<file path="config.mk">
export PLATFORM = asap7
export DESIGN_NAME = templatized_alu_pipe
export DESIGN_NICKNAME = d
export VERILOG_FILES = /design/src/rtl/templatized_alu_pkg.sv /design/src/rtl/alu_mul_iter.sv /design/src/rtl/templatized_alu_pipe.sv
export SDC_FILE = /design/constraint.sdc
export NUM_CORES = 1
export LEC_CHECK = 0
export ABC_AREA = 1
export ABC_CLOCK_PERIOD_IN_PS = 510
export BUFFER_PORTS_ARGS = -buffer_cell BUFx4_ASAP7_75t_R
export CAP_MARGIN = 20
export CORE_AREA = 1.5 1.5 17.8 18
export CORNER = TC
export CTS_CLUSTER_DIAMETER = 10
export DETAILED_ROUTE_END_ITERATION = 10
export DIE_AREA = 0 0 19.3 19.5
export PLACE_DENSITY = 0.83
export SYNTH_ARGS = -nofsm -noshare
export SYNTH_HDL_FRONTEND = slang
export SYNTH_SLANG_ARGS = --single-unit
</file>
<file path="constraint.sdc">
# times in ps, capacitances in fF
create_clock -name clk -period 510 [get_ports clk]
set_clock_uncertainty 5 [all_clocks]
set_input_delay 102 -clock clk [delete_from_list [all_inputs] [get_ports clk]]
set_output_delay 102 -clock clk [all_outputs]
set_load 2 [all_outputs]
</file>
<file path="src/rtl/templatized_alu_pkg.sv">
// Shared opcode/state encodings and helpers for the pipelined templatized ALU.
// Imported by the top level and the iterative multiplier.
package templatized_alu_pkg;

   localparam int ALU_OP_W = 4;
   localparam int NUM_OPS  = 9;

   typedef enum logic [ALU_OP_W-1:0] {
      OP_ADD = 4'd0,
      OP_SUB = 4'd1,
      OP_AND = 4'd2,
      OP_OR  = 4'd3,
      OP_XOR = 4'd4,
      OP_SLL = 4'd5,
      OP_SRL = 4'd6,
      OP_SRA = 4'd7,
      OP_MUL = 4'd8
   } alu_op_e;

   typedef enum logic [0:0] {
      IDLE = 1'b0,
      BUSY = 1'b1
   } alu_state_e;

   function automatic logic is_legal_op(input logic [ALU_OP_W-1:0] op_i);
      return (int'(op_i) < NUM_OPS);
   endfunction

endpackage

</file>
<file path="src/rtl/alu_mul_iter.sv">
// Iterative shift-add multiplier: one partial product per cycle, WIDTH steps,
// returning the low WIDTH bits of the unsigned product.
module alu_mul_iter
   import templatized_alu_pkg::*;
#(
   parameter int WIDTH = 16
) (
   input  logic             clk,
   input  logic             rst,
   input  logic             start,
   input  logic [WIDTH-1:0] A,
   input  logic [WIDTH-1:0] B,
   output logic             busy,
   output logic             done,
   output logic [WIDTH-1:0] product
);

   localparam int CW = $clog2(WIDTH) + 1;

   logic [WIDTH-1:0] a_q;
   logic [WIDTH-1:0] b_q;
   logic [WIDTH-1:0] acc_q;
   logic [WIDTH-1:0] acc_d;
   logic [CW-1:0]    cnt_q;
   logic             busy_q;
   logic             last_s;

   // Partial-product accumulate; only the low WIDTH bits are ever needed
   always_comb begin
      acc_d = acc_q;
      if (b_q[0]) begin
         acc_d = acc_q + a_q;
      end else begin
         acc_d = acc_q;
      end
   end

   assign last_s  = (cnt_q == CW'(WIDTH - 1));
   assign busy    = busy_q;
   assign done    = busy_q && last_s;
   assign product = acc_d;

   always_ff @(posedge clk or posedge rst) begin
      if (rst) begin
         a_q    <= {WIDTH{1'b0}};
         b_q    <= {WIDTH{1'b0}};
         acc_q  <= {WIDTH{1'b0}};
         cnt_q  <= {CW{1'b0}};
         busy_q <= 1'b0;
      end else if (start) begin
         a_q    <= A;
         b_q    <= B;
         acc_q  <= {WIDTH{1'b0}};
         cnt_q  <= {CW{1'b0}};
         busy_q <= 1'b1;
      end else if (busy_q) begin
         a_q    <= a_q << 1;
         b_q    <= b_q >> 1;
         acc_q  <= acc_d;
         cnt_q  <= cnt_q + CW'(1);
         busy_q <= !last_s;
      end
   end

endmodule

</file>
<file path="src/rtl/templatized_alu_pipe.sv">
// Handshaked ALU: single-cycle add/bool/shift groups with a registered result,
// plus an iterative multiply that holds off new requests until it completes.
module templatized_alu_pipe
   import templatized_alu_pkg::*;
#(
   parameter int WIDTH = 16,
   parameter int OP_W  = 4,
   parameter int TAG_W = 4
) (
   input  logic             clk,
   input  logic             rst,
   input  logic             in_valid,
   output logic             in_ready,
   input  logic [WIDTH-1:0] A,
   input  logic [WIDTH-1:0] B,
   input  logic [OP_W-1:0]  op,
   input  logic [TAG_W-1:0] in_tag,
   output logic             out_valid,
   input  logic             out_ready,
   output logic [WIDTH-1:0] out,
   output logic [TAG_W-1:0] out_tag,
   output logic             out_zero,
   output logic             out_carry,
   output logic             out_err
);

   localparam int SHW = $clog2(WIDTH);

   alu_state_e       state_q;
   alu_op_e          op_e;
   logic             accept_s;
   logic             is_mul_s;
   logic             load_s;
   logic [SHW-1:0]   shamt_s;
   logic [WIDTH:0]   sum_s;
   logic [WIDTH:0]   dif_s;

   logic [WIDTH-1:0] alu_res_s;
   logic             alu_carry_s;
   logic             alu_err_s;

   logic [WIDTH-1:0] res_d;
   logic             zero_d;
   logic             carry_d;
   logic             err_d;
   logic [TAG_W-1:0] tag_d;

   logic             out_valid_q;
   logic [WIDTH-1:0] out_q;
   logic [TAG_W-1:0] out_tag_q;
   logic             out_zero_q;
   logic             out_carry_q;
   logic             out_err_q;
   logic [TAG_W-1:0] mul_tag_q;

   logic             mul_busy_s;
   logic             mul_done_s;
   logic [WIDTH-1:0] mul_product_s;

   assign op_e     = alu_op_e'(op);
   assign is_mul_s = (op_e == OP_MUL);
   assign in_ready = (state_q != BUSY) && !mul_busy_s && (!out_valid_q || out_ready);
   assign accept_s = in_valid && in_ready;
   assign load_s   = (accept_s && !is_mul_s) || mul_done_s;
   assign shamt_s  = B[SHW-1:0];

   // SUB as A + ~B + 1 so the carry-out directly means "no borrow"
   assign sum_s = {1'b0, A} + {1'b0, B};
   assign dif_s = {1'b0, A} + {1'b0, ~B} + {{WIDTH{1'b0}}, 1'b1};

   alu_mul_iter #(
      .WIDTH(WIDTH)
   ) u_mul (
      .clk    (clk),
      .rst    (rst),
      .start  (accept_s && is_mul_s),
      .A      (A),
      .B      (B),
      .busy   (mul_busy_s),
      .done   (mul_done_s),
      .product(mul_product_s)
   );

   always_comb begin
      alu_res_s   = {WIDTH{1'b0}};
      alu_carry_s = 1'b0;
      alu_err_s   = 1'b0;
      if (!is_legal_op(op_e)) begin
         alu_err_s = 1'b1;
      end else begin
         case (op_e)
            OP_ADD: begin
               alu_res_s   = sum_s[WIDTH-1:0];
               alu_carry_s = sum_s[WIDTH];
            end
            OP_SUB: begin
               alu_res_s   = dif_s[WIDTH-1:0];
               alu_carry_s = dif_s[WIDTH];
            end
            OP_AND:  alu_res_s = A & B;
            OP_OR:   alu_res_s = A | B;
            OP_XOR:  alu_res_s = A ^ B;
            OP_SLL:  alu_res_s = A << shamt_s;
            OP_SRL:  alu_res_s = A >> shamt_s;
            OP_SRA:  alu_res_s = $signed(A) >>> shamt_s;
            OP_MUL:  alu_res_s = {WIDTH{1'b0}};
            default: alu_err_s = 1'b1;
         endcase
      end
   end

   // Only one source can load per cycle: a multiply finishes only while BUSY,
   // when no new request is accepted.
   always_comb begin
      if (mul_done_s) begin
         res_d   = mul_product_s;
         carry_d = 1'b0;
         err_d   = 1'b0;
         tag_d   = mul_tag_q;
      end else begin
         res_d   = alu_res_s;
         carry_d = alu_carry_s;
         err_d   = alu_err_s;
         tag_d   = in_tag;
      end
      zero_d = (res_d == {WIDTH{1'b0}});
   end

   always_ff @(posedge clk or posedge rst) begin
      if (rst) begin
         state_q     <= IDLE;
         mul_tag_q   <= {TAG_W{1'b0}};
         out_valid_q <= 1'b0;
         out_q       <= {WIDTH{1'b0}};
         out_tag_q   <= {TAG_W{1'b0}};
         out_zero_q  <= 1'b0;
         out_carry_q <= 1'b0;
         out_err_q   <= 1'b0;
      end else begin
         case (state_q)
            IDLE: begin
               if (accept_s && is_mul_s) begin
                  state_q   <= BUSY;
                  mul_tag_q <= in_tag;
               end
            end
            BUSY: begin
               if (mul_done_s) begin
                  state_q <= IDLE;
               end
            end
            default: state_q <= IDLE;
         endcase

         if (load_s) begin
            out_valid_q <= 1'b1;
            out_q       <= res_d;
            out_tag_q   <= tag_d;
            out_zero_q  <= zero_d;
            out_carry_q <= carry_d;
            out_err_q   <= err_d;
         end else if (out_ready) begin
            out_valid_q <= 1'b0;
         end
      end
   end

   assign out_valid = out_valid_q;
   assign out       = out_q;
   assign out_tag   = out_tag_q;
   assign out_zero  = out_zero_q;
   assign out_carry = out_carry_q;
   assign out_err   = out_err_q;

endmodule

</file>
==> impl_summary.txt, run 1 <==
----------------------------------------------------
[Status]
  Outcome ... completed

[Worst setup path]
  Critical path data required time ... 554 ps
  Endpoint class of the critical path ... flip-flop
  Arrival time reported for the critical path endpoint ... 475 ps
  Startpoint of the worst register-to-register path ... u_mul.cnt_q[0]
  Crit path cell chain ... NOR3x1 > NAND3x1 > BUFx3 > AND2x2 > INVx1 > AND3x1 > AO21x1
  Largest fanout on the critical path ... 22
  Crit-path max cell delay ... 84 ps
  Category of the most critical setup path ... flip-flop to flip-flop
  Critical R2R Capture ... out[14]
  Critical path's slowest cell ... DFFASRHQNx1_ASAP7_75t_R
  Largest delay share family, worst path ... simple AND/OR/NAND/NOR gates
  Flop2flop setup slack ... 80 ps
  Number of buffer and inverter instances along the worst setup path ... 2
  Element type at the critical path start ... flip-flop
  Cell depth of the worst flop-to-flop path ... 7
  Worst path depth ... 7

[Yosys]
  Top FF cell, synth ... DFFASRHQNx1_ASAP7_75t_R
  Fraction of the yosys area taken by sequential cells ... 0.204
  Yosys warning total ... 1
  Async set-or-reset flop fraction in the synthesized netlist ... 1.00
  Cell Area, Synth ... 154 um^2
  Library cells used by synthesis ... 43
  Number of flip-flops and latches in the synthesized netlist ... 83
  Cells after synthesis ... 1,366
  Average footprint of a synthesized cell ... 0.113 um^2

[Finish]
  Inserted Diodes ... 0
  Area occupied by multi-input gates ... 108 um^2
  Fraction of final layout cells with drive strength greater than 1 ... 0.187
  Final cell count without fillers ... 1,609
  Post-synthesis to final-layout area growth ... 7.93%
  Nets ... 1,533
  Layout filler cell count ... 1,400
  Area used by sequential logic in the layout ... 31.5 um^2

[Timing]
  Final setup violation count ... 0
  Max Slew Vio Count ... 0
  TNS Setup ... 0 ps
  Number of endpoints with negative hold slack in the final report ... 0
  Final critical-path share of the clock period ... 0.844
  Rel. slew slack ... 0.546
  Highest attainable clock frequency ... 2.32 GHz
  Least-Margin Pin Slew ... 145 ps
  Min cycle time layout ... 430 ps
  Setup repair after global routing missed its margin ... no

[Clocking]
  TritonCTS clock tree ... done
  Number of buffers between clock root and the deepest sink ... 2
  Clock sink count ... 83
  Number of buffers inserted for hold repair after clock tree synthesis ... 0
  Post-CTS setup buffer count ... 0
  Later-pin clock latency in the skew report ... 67 ps
  CTS H-Tree Depth ... 3
  Inserted Clock Buffers ... 9
  Cts repair resizes ... 0
  CTS clk-pin slew, worst paths ... 28 ps
  CTS Root Buffer Type ... BUFx4_ASAP7_75t_R

[GRT]
  Number of global-route vias before repair ... 10,956
  Maximum number of pins on one net before global-route repair ... 64
  Total overflow reported by the global router ... 0
  Global-route wire length before repair ... 5950 um
  GRT Resource Usage Total ... 0.124

[Power and ir drop]
  Pleak ... 0.131 uW
  Worst VDD drop ... 2.37 mV
  Total power density per cell area ... 3170 mW/mm^2
  Total power consumption of the routed design ... 528 uW

[Routing]
  Final routed wirelength across all metal layers ... 3900 um
  Sum of M4 wire segment lengths after detailed routing ... 570 um
  Uppermost layer routed ... M5
  Routed M3 length ... 1920 um
  Average via count per standard cell ... 7.79
  Residual DRC count ... 0
  Total vias in the final route ... 12,538
  Sum of routed wire segments on M2 ... 1320 um
  Detailed-routing iteration count for the pre-antenna-repair pass ... 4
  Final routed wire length divided by cell count ... 2.42 um
  Starting DRT DRC Count ... 317
  Post-route antenna net violation count ... 0

[Place]
  Final estimated routing congestion in global placement ... 0.660
  Number of buffer cells added on primary ports ... 68
  Post-detail-place hpwl ... 3200 um
  Number of cells in the design after placement ... 1,595

[Die]
  Die area ... 376 um^2
  Core footprint ... 263 um^2
  Cell Rows ... 60
  DIE HEIGHT ... 19.5 um
  Initial core utilization ... 0.585
  Top Ports ... 69
  Die Width ... 19.3 um

[Hold path]
  Tightest Hold Check Type ... input port to asynchronous set/reset pin

[Job]
  Max-capacitance violation count ... 0

----------------------------------------------------
-- power by group --
group          internal [uW]  switching, uW
clock                   42.2           68.0
combinational           98.2            166
sequential               138           15.1
-- state kept, by name, summed over array words and instances (netlist names), 4 cells and up --
name / cells
out: 16
u_mul.a_q: 16
u_mul.acc_q: 16
u_mul.b_q: 16
u_mul.cnt_q: 5
mul_tag_q: 4
out_tag: 4
-- cells in the mapped netlist (2+ instances only) --
cell,number,area [um^2]
AND2x2_ASAP7_75t_R,56,4.90
AND3x1_ASAP7_75t_R,35,3.06
AO21x1_ASAP7_75t_R,100,8.75
AO221x1_ASAP7_75t_R,12,1.75
AO22x1_ASAP7_75t_R,14,1.84
AO32x1_ASAP7_75t_R,25,2.92
AOI211x1_ASAP7_75t_R,5,0.875
AOI21x1_ASAP7_75t_R,120,14.0
AOI22x1_ASAP7_75t_R,5,0.729
BUFx2_ASAP7_75t_R,36,2.62
BUFx3_ASAP7_75t_R,19,1.66
BUFx4f_ASAP7_75t_R,4,0.467
BUFx6f_ASAP7_75t_R,3,0.437
DFFASRHQNx1_ASAP7_75t_R,83,31.5
FAx1_ASAP7_75t_R,3,0.612
INVx1_ASAP7_75t_R,181,7.92
INVx2_ASAP7_75t_R,6,0.350
INVx3_ASAP7_75t_R,4,0.292
INVx4_ASAP7_75t_R,2,0.175
NAND2x1_ASAP7_75t_R,175,15.3
NAND2x2_ASAP7_75t_R,9,1.31
NAND3x1_ASAP7_75t_R,29,4.65
NOR2x1_ASAP7_75t_R,189,16.5
NOR2x2_ASAP7_75t_R,5,0.729
NOR3x1_ASAP7_75t_R,20,3.21
OA211x2_ASAP7_75t_R,2,0.233
OA21x2_ASAP7_75t_R,33,3.37
OA22x2_ASAP7_75t_R,3,0.437
OAI21x1_ASAP7_75t_R,104,12.1
OAI22x1_ASAP7_75t_R,13,1.90
OR2x2_ASAP7_75t_R,7,0.612
OR3x1_ASAP7_75t_R,13,1.14
OR4x1_ASAP7_75t_R,2,0.204
XNOR2x2_ASAP7_75t_R,19,3.05
XOR2x2_ASAP7_75t_R,22,3.53
-- per-stage QoR --
step / setup slack [ps] / hold WS [ps] / cell area (um^2) / util
2_1_floorplan: 70.9 / 49.8 / 158 / -
3_3_place_gp: 31.6 / 52.1 / 165 / 0.626
3_5_place_dp: 25.5 / 52.7 / 165 / 0.626
4_1_cts: 88.2 / 51.7 / 166 / 0.632
5_1_grt: 72.5 / 50.4 / 166 / 0.632
6_report: 79.6 / 51.4 / 166 / 0.632
-- layout make-up --
type                       count  area share
multi-input combinational   1024       0.651
sequential                    83       0.189
timing repair buffer          90      0.0540
inverter                     195      0.0539
tie                           83      0.0218
tap                          120      0.0210
clock buffer                  10     0.00657
clock inverter                 4     0.00202
-- cell usage in the layout (no fill, tap or decap), types with 5 or more instances in the layout --
| cell | synthesis | layout |
|---|---|---|
| DFFASRHQNx1_ASAP7_75t_R | 83 | 83 |
| NAND2x1_ASAP7_75t_R | 175 | 175 |
| NAND3x1_ASAP7_75t_R | 29 | 29 |
| AO22x1_ASAP7_75t_R | 14 | 14 |
| NAND2x2_ASAP7_75t_R | 9 | 9 |
| AOI22x1_ASAP7_75t_R | 5 | 5 |
| TIEHIx1_ASAP7_75t_R | 1 | 83 |
| OAI21x1_ASAP7_75t_R | 104 | 104 |
| AND2x2_ASAP7_75t_R | 56 | 56 |
| AO21x1_ASAP7_75t_R | 100 | 100 |
| OA21x2_ASAP7_75t_R | 33 | 33 |
| AND3x1_ASAP7_75t_R | 35 | 35 |
| INVx1_ASAP7_75t_R | 181 | 180 |
| XNOR2x2_ASAP7_75t_R | 19 | 19 |
| OR2x2_ASAP7_75t_R | 7 | 7 |
| AO221x1_ASAP7_75t_R | 12 | 12 |
| BUFx3_ASAP7_75t_R | 19 | 20 |
| NOR3x1_ASAP7_75t_R | 20 | 20 |
| NOR2x1_ASAP7_75t_R | 189 | 189 |
| AO32x1_ASAP7_75t_R | 25 | 25 |
| AOI21x1_ASAP7_75t_R | 120 | 120 |
| OAI22x1_ASAP7_75t_R | 13 | 13 |
| OR3x1_ASAP7_75t_R | 13 | 13 |
| XOR2x2_ASAP7_75t_R | 22 | 22 |
| INVx3_ASAP7_75t_R | 4 | 6 |
| AOI211x1_ASAP7_75t_R | 5 | 5 |
| BUFx4_ASAP7_75t_R | 1 | 77 |
| NOR2x2_ASAP7_75t_R | 5 | 5 |
| INVx2_ASAP7_75t_R | 6 | 7 |
-- metal layers --
layer | up-vias | GRT usage
M7 | - | 0
M6 | 0 | 0
M5 | 0 | 0.0193
M4 | 72 | 0.0297
M3 | 1051 | 0.249
M2 | 6765 | 0.304
M1 | 4650 | -
-- logic make-up (layout without fill, tap and decap cells) --
| logic type | after synthesis | after routing | share of synthesized area |
|---|---|---|---|
| fa+ha+maj | 4 | 4 | 0.00482 |
| compound gates | 437 | 437 | 0.319 |
| flops | 83 | 83 | 0.204 |
| other cells | 1 | 83 | 0.000284 |
| buf+inv | 258 | 299 | 0.0924 |
| xor+xnor | 41 | 41 | 0.0427 |
| simple gates | 542 | 542 | 0.337 |
-- worst max-delay path by stage --
stage / startpoint / to
after global placement: B[1] / out_zero
after floorplan: B[0] / out_zero
after detailed placement: B[1] / out_zero
after CTS: u_mul.cnt_q[0] / out[14]
after global routing: u_mul.cnt_q[0] / out[14]
final: u_mul.cnt_q[0] / out[14]
Note: power is estimated with default switching activity, not from simulation.
==> run 2: changes to the inputs <==
ABC_CLOCK_PERIOD_IN_PS = 370   (was 510)
CORE_AREA = 1.5 1.5 18.1 18.3   (was 1.5 1.5 17.8 18)
DIE_AREA = 0 0 19.6 19.8   (was 0 0 19.3 19.5)
clock period = 370 ps   (was 510 ps; I/O delays follow)
==> impl_summary.txt, run 2 (synthesis results as in run 1) <==
----------------------------------------------------
[Place]
  Number of buffer cells added on primary ports ... 68 (unchanged)
  Final estimated routing congestion in global placement ... 0.656 (-0.53%)
  Placed cell area ... 187 um^2 (+14%)
  Post-detail-place hpwl ... 3630 um (+14%)

[Clocking]
  CTS clk-pin slew, worst paths ... 30 ps (+2 ps)
  CTS Root Buffer Type ... BUFx4_ASAP7_75t_R
  Inserted Clock Buffers ... 9 (unchanged)
  TritonCTS clock tree ... done
  Clock sink count ... 83 (unchanged)
  CTS H-Tree Depth ... 3 (unchanged)
  Number of buffers inserted for hold repair after clock tree synthesis ... 0 (unchanged)
  Later-pin clock latency in the skew report ... 68 ps (about the same)
  Number of buffers between clock root and the deepest sink ... 2 (unchanged)

[Worst setup path]
  Crit path launch ... u_mul.acc_q[0]
  Crit path cell chain ... NOR2x1 > BUFx3 > NOR2x1 > OAI21x1 > BUFx3 > XNOR2x2 > NAND2x1 > OAI21x1 > NOR2x1 > AOI21x1 > NOR2x1 > NAND3x1 > NOR2x1 > NAND3x1 > OAI21x1
  Largest fanout on the critical path ... 3 (-86%)
  Endpoint class of the critical path ... flip-flop
  Flop2flop setup slack ... -8 ps (-88 ps)
  Category of the most critical setup path ... flip-flop to flip-flop
  Element type at the critical path start ... flip-flop
  Number of buffer and inverter instances along the worst setup path ... 2 (unchanged)
  Arrival time reported for the critical path endpoint ... 422 ps (-53 ps)
  Critical R2R Capture ... out_zero
  Largest delay share family, worst path ... simple AND/OR/NAND/NOR gates
  Crit-path max cell delay ... 67 ps (-17 ps)
  Cell depth of the worst flop-to-flop path ... 15 (+8)
  Critical Path Most Common Cell ... NOR2x1_ASAP7_75t_R
  Worst path depth ... 15 (+8)
  Critical path's slowest cell ... DFFASRHQNx1_ASAP7_75t_R
  Critical path data required time ... 414 ps (-141 ps)
  Startpoint of the worst register-to-register path ... u_mul.acc_q[0]
  Worst setup path end ... out_zero

[Timing]
  Least-Margin Pin Slew ... 116 ps (-29.2 ps)
  Final critical-path share of the clock period ... 1.02 (+0.178)
  TNS Setup ... -22.9 ps (-22.9 ps)
  Setup repair after global routing missed its margin ... yes
  Number of endpoints with negative hold slack in the final report ... 0 (unchanged)
  Max Slew Vio Count ... 0 (unchanged)
  Highest attainable clock frequency ... 2.64 GHz (+14%)
  Worst setup margin ... -8.18 ps (-87.7 ps)
  Min cycle time layout ... 378 ps (-52.3 ps)
  Rel. slew slack ... 0.637 (+0.0912)
  Final setup violation count ... 5 (+5)

[Finish]
  Leading cell type in the layout, fill and taps excluded ... BUFx3_ASAP7_75t_R
  Final std cell area, no fill ... 192 um^2 (+15%)
  Leading cell types in the layout, fill and taps excluded ... BUFx3_ASAP7_75t_R, NOR2x1_ASAP7_75t_R, INVx1_ASAP7_75t_R, NAND2x1_ASAP7_75t_R, AOI21x1_ASAP7_75t_R
  Nets ... 1,793 (+17%)
  Post-synthesis to final-layout area growth ... 24.3%
  Inserted Diodes ... 0 (unchanged)
  Fraction of final layout cells with drive strength greater than 1 ... 0.313 (+0.126)

[Routing]
  Post-route antenna net violation count ... 0 (unchanged)
  Final routed wire length divided by cell count ... 2.28 um (-6.0%)
  Final routed wirelength across all metal layers ... 4260 um (+9.4%)
  Starting DRT DRC Count ... 310 (-2.2%)
  Total vias in the final route ... 13,791 (+10%)
  Average via count per standard cell ... 7.36 (-5.5%)
  Residual DRC count ... 0 (unchanged)
  Detailed-routing iteration count for the pre-antenna-repair pass ... 4 (unchanged)

[GRT]
  Total overflow reported by the global router ... 0 (unchanged)
  GRT Resource Usage Total ... 0.131 (+0.00784)
  Number of global-route vias before repair ... 12,376 (+13%)
  Global-route wire length before repair ... 6500 um (+9.3%)
  Maximum number of pins on one net before global-route repair ... 58 (-9.4%)

[Power and ir drop]
  Worst VDD drop ... 3.47 mV (+46%)
  Total power density per cell area ... 4350 mW/mm^2 (+37%)
  Pleak ... 0.170 uW (+30%)

[Die]
  Core footprint ... 273 um^2 (+3.7%)
  Cell Rows ... 61 (+1.7%)
  DIE HEIGHT ... 19.8 um (+1.5%)
  Top Ports ... 69 (unchanged)
  Die Width ... 19.6 um (+1.6%)
  Initial core utilization ... 0.564 (-0.0208)
  Die area ... 388 um^2 (+3.1%)

[Job]
  Max-capacitance violation count ... 0 (unchanged)

[Hold path]
  Tightest Hold Check Type ... input port to asynchronous set/reset pin

[Status]
  Outcome ... finished with violations
  Violated checks ... negative setup slack

----------------------------------------------------
## run 2: changes by cell type in the layout (fill, tap and decap cells not counted), sizes merged
cell / delta
BUF: +259
CKINVDC: +2
INV: +1
## run 2: cell type report
type,count,area (um^2)
Timing Repair Buffer,350,33.2
Tap cell,122,3.56
Inverter,195,9.04
Sequential cell,83,31.5
Clock inverter,7,1.15
Clock buffer,9,0.919
Multi-Input combinational cell,1024,109
Fill cell,1358,81.5
Tie cell,83,3.63
## run 2: worst min path at each step
stage / startpoint / end / slack, ps / cells after the start
after floorplan: out[8] / out[8] / 50 / 1
after global placement: out[8] / out[8] / 52 / 1
after detailed placement: out[8] / out[8] / 53 / 1
after CTS: in_tag[0] / mul_tag_q[0] / 27 / 2
after global routing: in_tag[0] / mul_tag_q[0] / 24 / 2
final: rst / out_tag[1] / 26 / 2
## run 2: what timing repair did
item | 4_1_cts | 5_1_grt
pin swaps | 15 | 14
resized for setup | 5 | 2
endpoints found under the setup margin | 2 | 9
hold endpoints to repair | 0 | 0
setup buffers | 10 | 10
gates cloned | 0 | 0
## run 2: per-stage QoR
step / setup slack (ps) / total power (uW) / utilization / instances / hold slack [ps]
finish: -8.18 / 833 / 0.702 / 1873 / 26.5
global route: -19.4 / 856 / 0.702 / 1873 / 24.4
CTS: -5.63 / 821 / 0.698 / 1863 / 26.7
detailed placement: -42.2 / 658 / 0.687 / 1837 / 52.8
global placement: -38.1 / 651 / 0.687 / 1837 / 52.3
floorplan: -12.0 / 525 / - / 1448 / 49.8
## run 2: metal layers
layer | GRT usage | wire (um) | vias up
M5 | 0.0185 | 83 | 4
M2 | 0.297 | 1330 | 7374
M4 | 0.0297 | 639 | 86
M7 | 0 | 0 | -
M6 | 0 | 3 | 0
M3 | 0.289 | 2210 | 1155
M1 | - | - | 5172
## run 2: report_power, final
part | internal [uW] | switching (uW) | total (uW)
sequential | 190 | 12.5 | 202
combinational | 206 | 261 | 467
clock | 56.4 | 107 | 164
==> run 3: changes to the inputs <==
CORE_AREA = 1.5 1.5 24.3 24.5   (was 1.5 1.5 18.1 18.3)
DIE_AREA = 0 0 25.8 26   (was 0 0 19.6 19.8)
PLACE_DENSITY = 0.53   (was 0.83)
==> impl_summary.txt, run 3 (synthesis results as in run 1) <==
----------------------------------------------------
[Status]
  Outcome ... finished with violations
  Violated checks ... negative setup slack

[Routing]
  Sum of M4 wire segment lengths after detailed routing ... 451 um (-29%)
  Residual DRC count ... 0 (unchanged)
  Final routed wire length divided by cell count ... 2.46 um (+8.2%)
  Post-route antenna net violation count ... 0 (unchanged)
  Sum of routed wire segments on M2 ... 1880 um (+41%)
  Starting DRT DRC Count ... 298 (-3.9%)
  Total vias in the final route ... 13,614 (-1.3%)
  Final routed wirelength across all metal layers ... 4810 um (+13%)
  Average via count per standard cell ... 6.97 (-5.4%)
  Detailed-routing iteration count for the pre-antenna-repair pass ... 4 (unchanged)
  Routed M3 length ... 2400 um (+9.0%)

[Timing]
  Highest attainable clock frequency ... 2.66 GHz (+0.78%)
  Rel. slew slack ... 0.622 (-0.0147)
  Min cycle time layout ... 375 ps (-2.93 ps)
  Final setup violation count ... 3 (-2)
  Least-Margin Pin Slew ... 121 ps (+4.72 ps)
  Worst setup margin ... -5.25 ps (+2.93 ps)
  Setup repair after global routing missed its margin ... yes
  Final critical-path share of the clock period ... 1.01 (-0.00792)
  Max Slew Vio Count ... 0 (unchanged)
  Worst hold slack across all endpoints ... 38.2 ps (+11.8 ps)
  Number of endpoints with negative hold slack in the final report ... 0 (unchanged)
  TNS Setup ... -5.81 ps (+17.1 ps)

[Clocking]
  Inserted Clock Buffers ... 9 (unchanged)
  Clock sink count ... 83 (unchanged)
  Number of buffers inserted for hold repair after clock tree synthesis ... 0 (unchanged)
  CTS Root Buffer Type ... BUFx8_ASAP7_75t_R
  Number of buffers between clock root and the deepest sink ... 2 (unchanged)
  Later-pin clock latency in the skew report ... 59 ps (-9 ps)
  CTS clk-pin slew, worst paths ... 20 ps (-10 ps)
  TritonCTS clock tree ... done
  CTS H-Tree Depth ... 3 (unchanged)

[Worst setup path]
  Category of the most critical setup path ... flip-flop to flip-flop
  Largest fanout on the critical path ... 4 (+1)
  Endpoint class of the critical path ... flip-flop
  Arrival time reported for the critical path endpoint ... 409 ps (-13 ps)
  Flop2flop setup slack ... -5 ps (+3 ps)
  Element type at the critical path start ... flip-flop
  Critical R2R Capture ... out_zero
  Cell depth of the worst flop-to-flop path ... 14 (-1)
  Critical path data required time ... 403 ps (-10 ps)
  Startpoint of the worst register-to-register path ... u_mul.acc_q[2]

[Finish]
  Post-synthesis to final-layout area growth ... 27.8%
  Final cell count without fillers ... 1,954 (+4.3%)
  Inserted Diodes ... 0 (unchanged)
  Leading cell type in the layout, fill and taps excluded ... BUFx3_ASAP7_75t_R
  Nets ... 1,828 (+2.0%)
  Fraction of final layout cells with drive strength greater than 1 ... 0.325 (+0.0123)
  Leading cell types in the layout, fill and taps excluded ... BUFx3_ASAP7_75t_R, NOR2x1_ASAP7_75t_R, INVx1_ASAP7_75t_R, NAND2x1_ASAP7_75t_R, AOI21x1_ASAP7_75t_R

[Place]
  Post-detail-place hpwl ... 4180 um (+15%)
  Number of cells in the design after placement ... 1,923 (+4.7%)
  Final estimated routing congestion in global placement ... 0.619 (-5.7%)
  Number of buffer cells added on primary ports ... 68 (unchanged)

[Job]
  Max-capacitance violation count ... 0 (unchanged)

[GRT]
  Maximum number of pins on one net before global-route repair ... 43 (-26%)
  Global-route wire length before repair ... 7160 um (+10%)
  GRT Resource Usage Total ... 0.0864 (-0.0450)
  Number of global-route vias before repair ... 12,397 (+0.17%)
  Total overflow reported by the global router ... 0 (unchanged)

[Power and ir drop]
  Total power density per cell area ... 4570 mW/mm^2 (+5.0%)
  Worst VDD drop ... 1.81 mV (-48%)
  Pleak ... 0.176 uW (+4.0%)

[Die]
  Die Width ... 25.8 um (+32%)
  Core footprint ... 517 um^2 (+89%)
  Initial core utilization ... 0.298 (-0.266)
  Top Ports ... 69 (unchanged)
  Die area ... 671 um^2 (+73%)
  Cell Rows ... 84 (+38%)
  DIE HEIGHT ... 26 um (+31%)

[Hold path]
  Tightest Hold Check Type ... input port to asynchronous set/reset pin

----------------------------------------------------
run 3: cell count changes in the layout (fill, tap and decap cells not counted), sizes merged:
cell     delta
BUF        +36
CKINVDC     +1
INV         -2
run 3: stage by stage:
stage          utilization  instance area [um^2]  power, uW  setup WS [ps]
6_report             0.381                   197        900          -5.25
2_1_floorplan            -                   158        525          -12.0
5_1_grt              0.381                   197        933          -17.4
3_3_place_gp         0.372                   192        675          -62.1
3_5_place_dp         0.372                   192        677          -60.3
4_1_cts              0.380                   196        902          -5.36
run 3: metal layers:
metal	track usage	vias up	part of all wire
M1	-	5242	-
M2	0.205	7597	0.39
M3	0.181	717	0.50
M4	0.0168	56	0.094
M5	0.0136	2	0.015
M6	0	0	0.00042
M7	0	-	0
run 3: critical path: stages, from the launching register on:
cell                     delay, ps
DFFASRHQNx1_ASAP7_75t_R         75
NOR2x1_ASAP7_75t_R              25
NOR2x1_ASAP7_75t_R              19
NOR2x1_ASAP7_75t_R              15
AOI21x1_ASAP7_75t_R             25
AOI21x1_ASAP7_75t_R             28
BUFx3_ASAP7_75t_R               27
NOR2x1_ASAP7_75t_R              10
XOR2x2_ASAP7_75t_R              28
AO21x1_ASAP7_75t_R              26
NOR2x1_ASAP7_75t_R              18
OAI21x1_ASAP7_75t_R             13
NOR2x1_ASAP7_75t_R              15
NAND3x1_ASAP7_75t_R             11
OAI21x1_ASAP7_75t_R             13
run 3: worst max path at each step:
| stage | from | endpoint | slack (ps) | cells past startpoint |
|---|---|---|---|---|
| 6_report | u_mul.acc_q[2] | out_zero | -5 | 14 |
| 5_1_grt | u_mul.acc_q[0] | out[14] | -17 | 13 |
| 4_1_cts | u_mul.acc_q[0] | out[14] | -5 | 13 |
| 3_5_place_dp | A[0] | out_zero | -60 | 15 |
| 3_3_place_gp | A[0] | out_zero | -62 | 15 |
| 2_1_floorplan | A[0] | out_zero | -12 | 15 |
run 3: final cells by class:
cell class	instances	area (um^2)
clock buffers	10	1.78
clock inverters	6	1.28
fillers	2605	320
inverters	195	9.01
multi-input cells	1024	109
flip-flops and latches	83	31.5
well taps	168	4.90
tie cells	83	3.63
repair buffers	385	36.4
run 3: report_power, final:
group          internal (uW)  leakage, uW  switching (uW)
Sequential               191       0.0130            10.9
Clock                    105      0.00327             115
Combinational            214        0.160             264
run 3: timing repair:
item                                    in CTS  in global routing
endpoints found under the setup margin       4                 10
pin swaps                                   12                 27
resized for setup                            2                  1
setup buffers                                8                  7
